<file path="src/rtl/mem_stage.sv">
`default_nettype none
// ============================================================================
//  Module   : mem_stage
//  Purpose  : MEM stage of the 5-stage MIPS pipeline. Runs loads and stores
//             over a req/ack data bus, stalls the upstream pipeline while an
//             access is outstanding and holds the MEM/WB pipeline register.
//  Options  : `define MEM_STAGE_ALIGN_CHECK_EN to reject word accesses whose
//             address bits [1:0] are non-zero (no bus cycle, error flagged).
//  Revision : 1.0 - initial release
// ============================================================================
module mem_stage #(
    parameter int TIMEOUT_CYCLES = 255
) (
    input  logic        clk,
    input  logic        rst,
    // EX/MEM register
    input  logic        reg_write_m,
    input  logic        mem_to_reg_m,
    input  logic        mem_write_m,
    input  logic [31:0] alu_result_m,
    input  logic [31:0] write_data_m,
    input  logic [4:0]  write_reg_m,
    input  logic        upper_m,
    input  logic        syscall_m,
    output logic        stall_m,
    // data bus
    output logic        bus_req,
    output logic        bus_we,
    output logic [31:0] bus_addr,
    output logic [31:0] bus_wdata,
    input  logic        bus_ack,
    input  logic [31:0] bus_rdata,
    // MEM/WB register
    output logic        reg_write_w,
    output logic        mem_to_reg_w,
    output logic [31:0] read_data_w,
    output logic [31:0] alu_result_w,
    output logic [4:0]  write_reg_w,
    output logic        upper_w,
    output logic        syscall_w,
    output logic        bus_err_w
);

    typedef enum logic [1:0] {
        IDLE = 2'd0,
        BUSY = 2'd1,
        DONE = 2'd2
    } state_t;

    // Count value at which a BUSY access without ack is abandoned
    localparam logic [7:0] c_last_count = 8'(TIMEOUT_CYCLES - 1);

    state_t      r_state;
    state_t      w_next;
    logic [7:0]  r_count;
    logic        r_err;
    logic        r_misalign;
    logic [31:0] r_rdata;

    logic        w_access;
    logic        w_misalign;
    logic        w_timeout;
    logic        w_capture;
    logic        w_in_done;

    assign w_access  = mem_to_reg_m | mem_write_m;
    assign w_timeout = (r_count == c_last_count);
    assign w_in_done = (r_state == DONE);

    // The MEM/WB register takes real data only when the instruction in
    // EX/MEM is complete; every other cycle it receives a bubble.
    assign w_capture = ((r_state == IDLE) && !w_access) || w_in_done;

`ifdef MEM_STAGE_ALIGN_CHECK_EN
    assign w_misalign = w_access && (alu_result_m[1:0] != 2'b00);
`else
    assign w_misalign = 1'b0;
`endif

    // State register
    always_ff @(posedge clk) begin
        if (rst) begin
            r_state <= IDLE;
        end else begin
            r_state <= w_next;
        end
    end

    // Next-state and stall decode; stall is released in DONE so EX/MEM
    // advances on the same edge that retires the access into MEM/WB.
    always_comb begin
        w_next  = r_state;
        stall_m = 1'b0;
        case (r_state)
            IDLE: begin
                if (w_access) begin
                    stall_m = 1'b1;
                    w_next  = w_misalign ? DONE : BUSY;
                end
            end
            BUSY: begin
                stall_m = 1'b1;
                if (bus_ack || w_timeout) begin
                    w_next = DONE;
                end
            end
            DONE: begin
                w_next = IDLE;
            end
            default: begin
                w_next = IDLE;
            end
        endcase
    end

    // Bus request, timeout counter, captured read data and error flag
    always_ff @(posedge clk) begin
        if (rst) begin
            bus_req    <= 1'b0;
            bus_we     <= 1'b0;
            bus_addr   <= 32'd0;
            bus_wdata  <= 32'd0;
            r_count    <= 8'd0;
            r_err      <= 1'b0;
            r_misalign <= 1'b0;
            r_rdata    <= 32'd0;
        end else begin
            case (r_state)
                IDLE: begin
                    if (w_access) begin
                        r_count    <= 8'd0;
                        r_err      <= w_misalign;
                        r_misalign <= w_misalign;
                        r_rdata    <= 32'd0;
                        if (!w_misalign) begin
                            bus_req   <= 1'b1;
                            bus_we    <= mem_write_m;
                            bus_addr  <= {alu_result_m[31:2], 2'b00};
                            bus_wdata <= write_data_m;
                        end
                    end
                end
                BUSY: begin
                    if (bus_ack) begin
                        bus_req <= 1'b0;
                        if (!bus_we) begin
                            r_rdata <= bus_rdata;
                        end
                    end else if (w_timeout) begin
                        bus_req <= 1'b0;
                        r_err   <= 1'b1;
                        r_rdata <= 32'd0;
                    end else begin
                        r_count <= r_count + 8'd1;
                    end
                end
                default: begin
                end
            endcase
        end
    end

    // MEM/WB pipeline register: real instruction or bubble
    always_ff @(posedge clk) begin
        if (rst || !w_capture) begin
            reg_write_w  <= 1'b0;
            mem_to_reg_w <= 1'b0;
            read_data_w  <= 32'd0;
            alu_result_w <= 32'd0;
            write_reg_w  <= 5'd0;
            upper_w      <= 1'b0;
            syscall_w    <= 1'b0;
            bus_err_w    <= 1'b0;
        end else begin
            reg_write_w  <= reg_write_m & ~(w_in_done & r_misalign);
            mem_to_reg_w <= mem_to_reg_m;
            read_data_w  <= w_in_done ? r_rdata : 32'd0;
            alu_result_w <= alu_result_m;
            write_reg_w  <= write_reg_m;
            upper_w      <= upper_m;
            syscall_w    <= syscall_m;
            bus_err_w    <= w_in_done & r_err;
        end
    end

endmodule
`default_nettype wire

</file>
<file path="config.mk">
export PLATFORM = asap7
export DESIGN_NAME = mem_stage
export DESIGN_NICKNAME = d
export VERILOG_FILES = /design/src/rtl/mem_stage.sv
export SDC_FILE = /design/constraint.sdc
export NUM_CORES = 1
export LEC_CHECK = 0
export BUFFER_PORTS_ARGS = -buffer_cell BUFx2_ASAP7_75t_R
export CAP_MARGIN = 30
export CORE_MARGIN = 1.5
export CORE_UTILIZATION = 51
export CORNER = TC
export CTS_BUF_LIST = BUFx8_ASAP7_75t_R BUFx16f_ASAP7_75t_R
export DETAILED_ROUTE_END_ITERATION = 16
export MAX_ROUTING_LAYER = M5
export PLACE_DENSITY = 0.8
export SLEW_MARGIN = 5
export SYNTH_ARGS = -nofsm -noshare
export SYNTH_HDL_FRONTEND = slang
export SYNTH_SLANG_ARGS = --single-unit
</file>
<file path="constraint.sdc">
# times in ps, capacitances in fF
create_clock -name clk -period 490 [get_ports clk]
set_input_delay 49 -clock clk [delete_from_list [all_inputs] [get_ports clk]]
set_output_delay 49 -clock clk [all_outputs]
set_load 1 [all_outputs]
</file>
==> out/results.ini, run 1 <==
[run_status]
status = complete, no violations

[drt]
viasPerCell = 6.46
antenna_left = 0
firstDrtPassIters = 4
drt-total-wl_mm = 2.29
wl_per_cell_um = 2.02
vias = 7308
drt_iter0_drc = 205
drcViolationCount = 0

[layout]
fin_util = 0.672
areaGrowthSynthToFinish_pct = 29.6
multi_input_area_um2 = 34.9
antenna_cells = 0
drive_gt1_frac = 0.489
fill_cells = 889
layout.nets = 1125
seq_area_um2 = 52.8
finalNonFillerCells = 1131

[logic_synthesis]
synthCells = 739
ys_seq_elements = 181
avgSynthCellArea_um2 = 0.134
synth_area_um2 = 99.1
synth.distinct_cells = 28
ys_seq_area_frac = 0.533
ys_warn_count = 1

[clocking]
clk_pin_slew_worst_paths_ps = 16
clock_path_buffers = 2
cts-root-buf = BUFx8
cts_tree = done
cts.sinks = 181
numCtsBuffers = 17
htreeDepth = 4
clock_latency_ps = 83

[critical_path]
start_kind = register
cp-end-kind = register
slowest_delay_ps = 101
reg2reg_from = r_count[4]
critical_path_required_ps = 560
crit_fanout = 33
crit_slowest_cell = OAI21x1
crit_start = r_count[4]
path_class = reg -> reg
path_cells = NOR3x2, AND5x2, OA21x2, OAI21x1, AO21x2
cp.arrival_ps = 463

[sta]
final-setup-viol-count = 0
rsz0062_at_grt = false
worst-slew-pin-transition_ps = 223
fin_skew_ps = 11.3
fmax_mhz = 2540
max-slew-margin-rel = 0.302
slew_viol_final = 0
post-route-min-period_ps = 393
final.setup.tns_ps = 0
finalHoldViolCount = 0
fin_crit_sh = 0.802

[floorplanning]
fp.dieW_um = 16.9
ioPinCount = 250
rows = 51
start_util = 0.519
die_h_um = 16.9
die-area_um2 = 287
core_area_um2 = 191

[job]
drv_cap = 0

[power]
p_leak_nw = 118
power.density_nw_per_um2 = 8620
ir_drop_uv = 3680

[global_route]
busiest_layer = M3
grt_max_degree = 66
grt_pass1_vias = 6869
grtUsageTotal = 0.122
use_m4 = 0.0464
grt-ovfl-total = 0
grt_first_pass_wirelength_mm = 3.41
grt_use_m3 = 0.185
grtUsagem2 = 0.184

[place]
port-buffer-count = 247
routabilityCongestion = 0.586
dpl.hpwl_mm = 1.59
dp.cells = 1038

[worst_hold_path]
hp-class = in -> reg
min-delay-start = write_data_m[11]

metal layers:
layer  part of all wire  wire length, µm
M6                    0                0
M7                    0                0
M2                 0.34              767
M3                 0.48             1110
M4                 0.11              244
M5                0.074              170
per-stage QoR:
step	power, W	setup WS, ps	cell area [µm²]	hold slack [ps]
6_report	0.00111	97.0	128	1.77
3_5_place_dp	0.000634	112	116	56.0
2_1_floorplan	0.000594	220	99.1	52.5
3_3_place_gp	0.000633	114	116	56.0
4_1_cts	0.00111	104	127	0.0478
5_1_grt	0.00113	82.0	128	0.0476
cells in the final DEF, fill, tap and decap left out, types with 3 or more instances in the layout:
cell type / count
AO21x1: 68
AND2x2: 45
OR3x1: 7
AND3x1: 5
NOR2x1: 71
BUFx16f: 17
OAI21x1: 5
AO21x2: 30
OA21x2: 5
OR2x2: 3
INVx5: 4
INVx1: 146
BUFx2: 308
AND5x1: 32
BUFx3: 8
OA211x2: 64
INVx8: 3
DFFHQNx1: 181
critical path: cells and delay by family, from the launching register on:
kind             cells  cell delay [ps]
AO/OA/AOI/OAI        3              222
AND/OR/NAND/NOR      2               65
flip-flops           1               80
cells by family (layout without fill, tap and decap cells):
| logic type | Yosys count | count (layout) | synth area share |
|---|---|---|---|
| simple gates | 173 | 173 | 0.168 |
| buf+inv | 207 | 496 | 0.115 |
| other cells | 1 | 2 | 0.000441 |
| flops | 181 | 181 | 0.533 |
| compound gates | 175 | 175 | 0.181 |
| xor+xnor | 2 | 2 | 0.00324 |
repair_timing:
action	in CTS	in global routing
setup buffers	0	0
hold buffers	42	19
hold endpoints to repair	42	19
resized for setup	0	0
final timing paths:
check,slack [ps],endpoint,cells after the start
setup / recovery,97,r_rdata[9],5
hold / removal,2,bus_wdata[11],2
setup reg to reg,97,r_rdata[9],5
hold reg to reg,50,bus_err_w,1
sequential cells by signal (all words and copies together) (netlist names), 2 cells and up:
signal and flops:
bus_addr 30, write_reg_w 5, alu_result_w 32, r_state 2, bus_wdata 32, r_count 8, read_data_w 32, r_rdata 32
report_power, final:
part	total, W	switching [W]	internal (W)
clock	0.000477	0.000206	0.000271
sequential	0.000479	0.00000822	0.000471
combinational	0.000151	0.0000738	0.0000772
total	0.00111	0.000288	0.000819
cells in the mapped netlist (all sizes together):
library cell  count  area [µm²]
AOI21             1       0.117
TIELO             1      0.0437
AO32              1       0.117
OAI21             5       0.583
OR4               3       0.321
XOR2              2       0.321
OR3               7       0.612
AND2             45        3.94
OA21              5       0.510
OR5               1       0.131
OA211            64        7.46
AOI211            1       0.175
DFFHQN          181        52.8
AND3              5       0.437
AND4              2       0.204
NAND2             2       0.175
AND5             33        4.02
BUF              60        4.94
OR2               3       0.262
AO21             98        9.01
NOR3              1       0.292
NOR2             71        6.21
INV             147        6.43
area by class of cell:
class	instances	share of cell area
tie	2	0.000681
multi-input combinational	350	0.272
inverter	147	0.0502
timing repair buffer	317	0.181
tap	102	0.0232
sequential	181	0.411
clock inverter	13	0.0167
clock buffer	19	0.0452
Note: power is estimated with default switching activity, not from simulation.
==> run 2, diff against run 1 <==
- ABC_AREA: not set -> 1
- PLACE_DENSITY: 0.8 -> 0.79
- clock period: 490 -> 390 ps (I/O delays scaled with it)
==> run 2 against run 1 <==
  * Global-route usage up 0.087 points
  * Critical path depth up 3
  * Sequential share of layout area down 4.3 points
==> out/results.ini, run 2 <==
[drt]
antenna_left = 0  ; unchanged
viasPerCell = 6.14  ; -5.0%
vias = 7911  ; +8.3%
drt-total-wl_mm = 2.49  ; +8.8%
firstDrtPassIters = 4  ; unchanged
drt_iter0_drc = 85  ; -59%
wl_per_cell_um = 1.93  ; -4.5%
drcViolationCount = 0  ; unchanged

[logic_synthesis]
yosys.area.top_type = DFFHQNx1
synth_compound_area_frac = 0.214  ; +0.0328
synthAdderAreaFrac = 0  ; unchanged
synthCells = 826  ; +12%
synth_top_area_frac = 0.487  ; -0.0458
synth_area_um2 = 108  ; +9.4%
ys_seq_elements = 181  ; unchanged
synth-simple-area-share = 0.176  ; +0.00817
ys.flop_type = DFFHQNx1
ys_warn_count = 1  ; unchanged
synth.distinct_cells = 28  ; unchanged
async_flop_share = 0  ; unchanged
synth_comb_area_leader = compound AO/OA/AOI/OAI gates
ys_seq_area_frac = 0.487  ; -0.0458
synth-xor-area-share = 0.00296  ; -0.000279
synth.area.top_cells = DFFHQNx1 (49%), OA21x2 (12%), INVx1 (7.3%)
ys_top_cells_by_count = DFFHQNx1 (181), INVx1 (181), OA21x2 (125)
avgSynthCellArea_um2 = 0.131  ; -2.1%

[critical_path]
reg2regPathDepth = 8  ; +3
crit_fanout = 64  ; +94%
cp-end-kind = register
reg2reg_to = r_rdata[18]
rrSetupSlack_ps = 33  ; -64 ps
start_kind = register
reg2reg_from = r_state[1]
cp.arrival_ps = 414  ; -49 ps
path_class = reg -> reg
critical_path_required_ps = 446  ; -114 ps

[floorplanning]
core_area_um2 = 208  ; +8.8%
ioPinCount = 250  ; unchanged
start_util = 0.522  ; +0.00306
die_h_um = 17.6  ; +3.8%
die-area_um2 = 309  ; +7.7%
fp.dieW_um = 17.6  ; +3.8%
rows = 53  ; +3.9%

[sta]
final-setup-viol-count = 0  ; unchanged
slew_viol_final = 0  ; unchanged
max-slew-margin-rel = 0.458  ; +0.156
finalHoldViolCount = 0  ; unchanged
fmax_mhz = 2800  ; +10%
rsz0062_at_grt = false
final.setup.tns_ps = 0  ; unchanged
worst-slew-pin-transition_ps = 173  ; -49.9 ps
fin_skew_ps = 6.47  ; -4.84 ps
fin_crit_sh = 0.916  ; +0.114
post-route-min-period_ps = 357  ; -35.7 ps

[layout]
layout.nets = 1279  ; +14%
fill_cells = 902  ; +1.5%
multi_input_area_um2 = 42.6  ; +22%
seq_area_um2 = 52.8  ; unchanged
final_cell_mix = BUFx2 (370), DFFHQNx1 (181), INVx1 (180), OA21x2 (125), NOR2x1 (48)
layout_commonest_cell = BUFx2
areaGrowthSynthToFinish_pct = 32.3
antenna_cells = 0  ; unchanged
drive_gt1_frac = 0.506  ; +0.0175
stdcell_area_um2 = 143  ; +12%

[global_route]
grtUsageTotal = 0.123  ; +0.000868
grt-ovfl-total = 0  ; unchanged
grt_max_degree = 65  ; -1.5%
grt_first_pass_wirelength_mm = 3.70  ; +8.7%
grt_pass1_vias = 7557  ; +10%

[power]
power.density_nw_per_um2 = 9940  ; +15%
ir_drop_uv = 4090  ; +11%
p_leak_nw = 130  ; +10%

[clocking]
cts.sinks = 181  ; unchanged
numCtsBuffers = 17  ; unchanged
cts_tree = done
cts-root-buf = BUFx8
clock_latency_ps = 79  ; -3 ps
clock_path_buffers = 2  ; unchanged
cts_resized = 0  ; unchanged
htreeDepth = 4  ; unchanged
clk_pin_slew_worst_paths_ps = 16  ; about the same

[place]
port-buffer-count = 247  ; unchanged
dpl.hpwl_mm = 1.67  ; +4.7%
postPlaceCellArea_um2 = 126  ; +8.7%
routabilityCongestion = 0.583  ; -0.56%

[worst_hold_path]
min-delay-start = write_data_m[21]
hold_depth = 3  ; +1
hp-class = in -> reg
worstHoldEndpoint = bus_wdata[21]

[job]
drv_cap = 0  ; unchanged

[run_status]
status = complete, no violations

run 2: area by class of cell:
cell class | count | area share
Multi-Input combinational cell | 400 | 0.297
Clock inverter | 13 | 0.0190
Tie cell | 2 | 0.000610
Clock buffer | 19 | 0.0404
Inverter | 189 | 0.0590
Sequential cell | 181 | 0.368
Timing Repair Buffer | 379 | 0.195
Tap cell | 106 | 0.0215
run 2: per-layer routing:
layer	global-route usage	routed length, µm	vias up
M4	0.0306	228	183
M7	-	0	-
M3	0.187	1190	501
M2	0.201	888	4006
M6	-	0	0
M5	0.0433	178	0
M1	-	-	3221
run 2: critical path: stages, from the launching register on:
cell and delay [ps]:
DFFHQNx1 79, NAND2x2 31, NOR2x2 22, INVx4 46, NAND2x2 17, AOI21x1 16, BUFx3 55, OAI21x1 27
AOI21x1 16
run 2: worst max-delay path by stage:
| stage | from | end | slack [ps] | cells after the start |
|---|---|---|---|---|
| after floorplan | r_state[1] | r_rdata[25] | 131 | 8 |
| after global placement | r_state[1] | r_count[3] | 82 | 6 |
| after detailed placement | r_state[1] | r_count[3] | 79 | 6 |
| after CTS | r_state[1] | stall_m | 1 | 6 |
| after global routing | r_state[1] | r_rdata[18] | 17 | 8 |
| final | r_state[1] | r_rdata[18] | 33 | 8 |
run 2: cells by family (layout without fill, tap and decap cells):
family | count (synthesis) | count (layout)
AND/OR/NAND/NOR | 183 | 183
flip-flops | 181 | 181
other | 1 | 2
XOR/XNOR | 2 | 2
buffers and inverters | 244 | 600
AO/OA/AOI/OAI | 215 | 215
run 2: report_power, final:
group / internal [W] / leakage [nW] / switching (W)
clock: 0.000340 / 11.2 / 0.000260
combinational: 0.000109 / 78.4 / 0.000115
sequential: 0.000592 / 40.3 / 0.0000110
run 2: repair_timing:
item                                    CTS  global route
hold endpoints to repair                104            28
endpoints found under the setup margin    0             1
hold buffers                             95            28
setup buffers                             0             0
run 2: metrics by stage:
stage | hold slack [ps] | worst slack, ps | utilization | total power (W) | cells
final | 2.11 | 32.7 | 0.690 | 0.00143 | 1289
after global routing | 0.00651 | 16.5 | 0.690 | 0.00146 | 1289
after CTS | 0.214 | 1.18 | 0.681 | 0.00143 | 1262
after detailed placement | 54.0 | 79.0 | 0.607 | 0.000821 | 1135
after global placement | 53.7 | 81.9 | 0.607 | 0.000820 | 1135
after floorplan | 46.0 | 131 | - | 0.000768 | 827
==> run 3, diff against run 2 <==
- ABC_AREA: 1 -> not set
- PLACE_DENSITY: 0.79 -> 0.8
==> run 3 against run 2 <==
  * Clock power is 2% higher
  * Clock-buffer cell count is 1 higher
  * Global-route usage is 0.38 points higher
  * Critical path depth is 3 lower
  * Cell count is 7.1% lower
  * Sequential share of layout area is 2.6 points higher
  * Wire length is 3.9% lower
  * Register-to-register slack better by 18 ps
  * Total power is 0.73% lower
  * Largest cell class unchanged
  * Highest routed layer unchanged
==> out/results.ini, run 3 (synthesized netlist as in run 1, its figures left out) <==
[critical_path]
reg2reg_from = r_count[4]
critical_path_required_ps = 459  ; +12 ps
cp-end-kind = register
path_class = reg -> reg
start_kind = register
crit_start = r_count[4]
crit_fanout = 27  ; -58%
reg2regPathDepth = 5  ; -3
cp.arrival_ps = 408  ; -6 ps

[clocking]
cts.sinks = 181  ; unchanged
clk_pin_slew_worst_paths_ps = 15  ; about the same
htreeDepth = 4  ; unchanged
cts_setup_buffers = 0  ; unchanged
cts_resized = 0  ; unchanged
cts-root-buf = BUFx8
clock_latency_ps = 78  ; -2 ps
clock_path_buffers = 2  ; unchanged
numCtsBuffers = 17  ; unchanged
cts_tree = done

[place]
dpl.hpwl_mm = 1.59  ; -4.9%
routabilityCongestion = 0.600  ; +3.0%
dp_slack_ps = 22.0  ; -57.0 ps
port-buffer-count = 247  ; unchanged

[floorplanning]
fp.dieW_um = 16.9  ; -3.7%
die_h_um = 16.9  ; -3.7%
ioPinCount = 250  ; unchanged
start_util = 0.519  ; -0.00306
core_area_um2 = 191  ; -8.1%
rows = 51  ; -3.8%
die-area_um2 = 287  ; -7.2%

[global_route]
grt_max_degree = 66  ; +1.5%
grt_first_pass_wirelength_mm = 3.59  ; -3.1%
grtUsageTotal = 0.127  ; +0.00379
grt_pass1_vias = 7261  ; -3.9%
grt-ovfl-total = 0  ; unchanged

[sta]
fin_crit_sh = 0.870  ; -0.0467
rsz0062_at_grt = false
fmax_mhz = 2950  ; +5.4%
final.setup.tns_ps = 0  ; unchanged
worst-slew-pin-transition_ps = 185  ; +11.9 ps
final-setup-viol-count = 0  ; unchanged
setup_ws_ps = 50.9  ; +18.2 ps
post-route-min-period_ps = 339  ; -18.2 ps
slew_viol_final = 0  ; unchanged
finalHoldViolCount = 0  ; unchanged
fin_skew_ps = 6.42  ; -0.0573 ps
max-slew-margin-rel = 0.421  ; -0.0373

[job]
drv_cap = 0  ; unchanged

[drt]
antenna_left = 0  ; unchanged
m2_length_um = 813  ; -8.4%
drcViolationCount = 0  ; unchanged
dr_wl_m3_mm = 1.17  ; -2.0%
firstDrtPassIters = 4  ; unchanged
top_layer = M5
vias = 7748  ; -2.1%
viasPerCell = 6.47  ; +5.4%
wl_per_cell_um = 1.99  ; +3.4%
route.m4.wl_um = 237  ; +3.9%
drt_iter0_drc = 212  ; +150%
drt-total-wl_mm = 2.39  ; -3.9%

[power]
power.density_nw_per_um2 = 10600  ; +6.4%
p_leak_nw = 123  ; -5.4%
ir_drop_uv = 4210  ; +3.1%

[layout]
layout.nets = 1192  ; -6.8%
antenna_cells = 0  ; unchanged
final_cell_mix = BUFx2 (372), DFFHQNx1 (181), INVx1 (147), NOR2x1 (71), AO21x1 (68)
drive_gt1_frac = 0.518  ; +0.0119
layout_commonest_cell = BUFx2
areaGrowthSynthToFinish_pct = 35.1

[worst_hold_path]
min-delay-start = alu_result_m[19]
hold_depth = 3  ; unchanged
hp-class = in -> reg

[run_status]
status = complete, no violations

run 3: changes by cell type in the layout (fill, tap and decap cells not counted), sizes merged, moves of 20 or more:
cell	previous run	this run
AOI21	45	1
NOR2	51	71
AO21	1	98
AND5	0	33
OAI21	41	6
INV	196	155
NAND3	35	0
OA211	2	64
AND3	34	5
OA21	125	5
run 3: timing repair:
item / CTS / global route
hold endpoints to repair: 104 / 24
hold buffers: 101 / 24
endpoints found under the setup margin: 0 / 16
run 3: stage by stage:
stage          utilization  cells  hold WS (ps)  area, µm²  power (W)
2_1_floorplan            -    740          42.6       99.1   0.000746
4_1_cts              0.691   1173        0.0908        132    0.00142
5_1_grt              0.701   1198       0.00507        134    0.00144
6_report             0.701   1198          2.71        134    0.00142
3_5_place_dp         0.609   1040          56.2        116   0.000799
3_3_place_gp         0.609   1040          56.1        116   0.000798
run 3: worst paths after layout:
path,slack [ps],end
hold reg to reg,52,read_data_w[16]
setup reg to reg,51,r_rdata[29]
setup / recovery,51,r_rdata[29]
hold / removal,3,alu_result_w[19]
run 3: layer usage:
| layer | GRT usage | up-vias |
|---|---|---|
| M1 | - | 3074 |
| M6 | - | 0 |
| M4 | 0.0347 | 181 |
| M2 | 0.198 | 3949 |
| M7 | - | - |
| M3 | 0.198 | 544 |
| M5 | 0.0454 | 0 |
run 3: final cells by class:
type	count	area (µm²)
tap	102	2.97
timing repair buffer	383	28.3
tie	2	0.0875
clock inverter	12	2.04
multi-input combinational	351	35.0
clock buffer	20	6.27
fill	847	57.2
inverter	147	6.44
sequential	181	52.8
run 3: worst max-delay path, cell delays in order, from the launching register on:
cell	delay [ps]
DFFHQNx1	80
NOR3x2	18
AND5x2	48
OA21x2	61
OAI21x1	70
AO21x2	45
run 3: power breakdown:
group          switching [W]  internal [W]  total (W)  leakage [nW]
Combinational      0.0000972      0.000106   0.000204          71.1
Clock               0.000249      0.000360   0.000609          11.5
Sequential         0.0000108      0.000592   0.000603          40.3
Total               0.000357       0.00106    0.00142           123
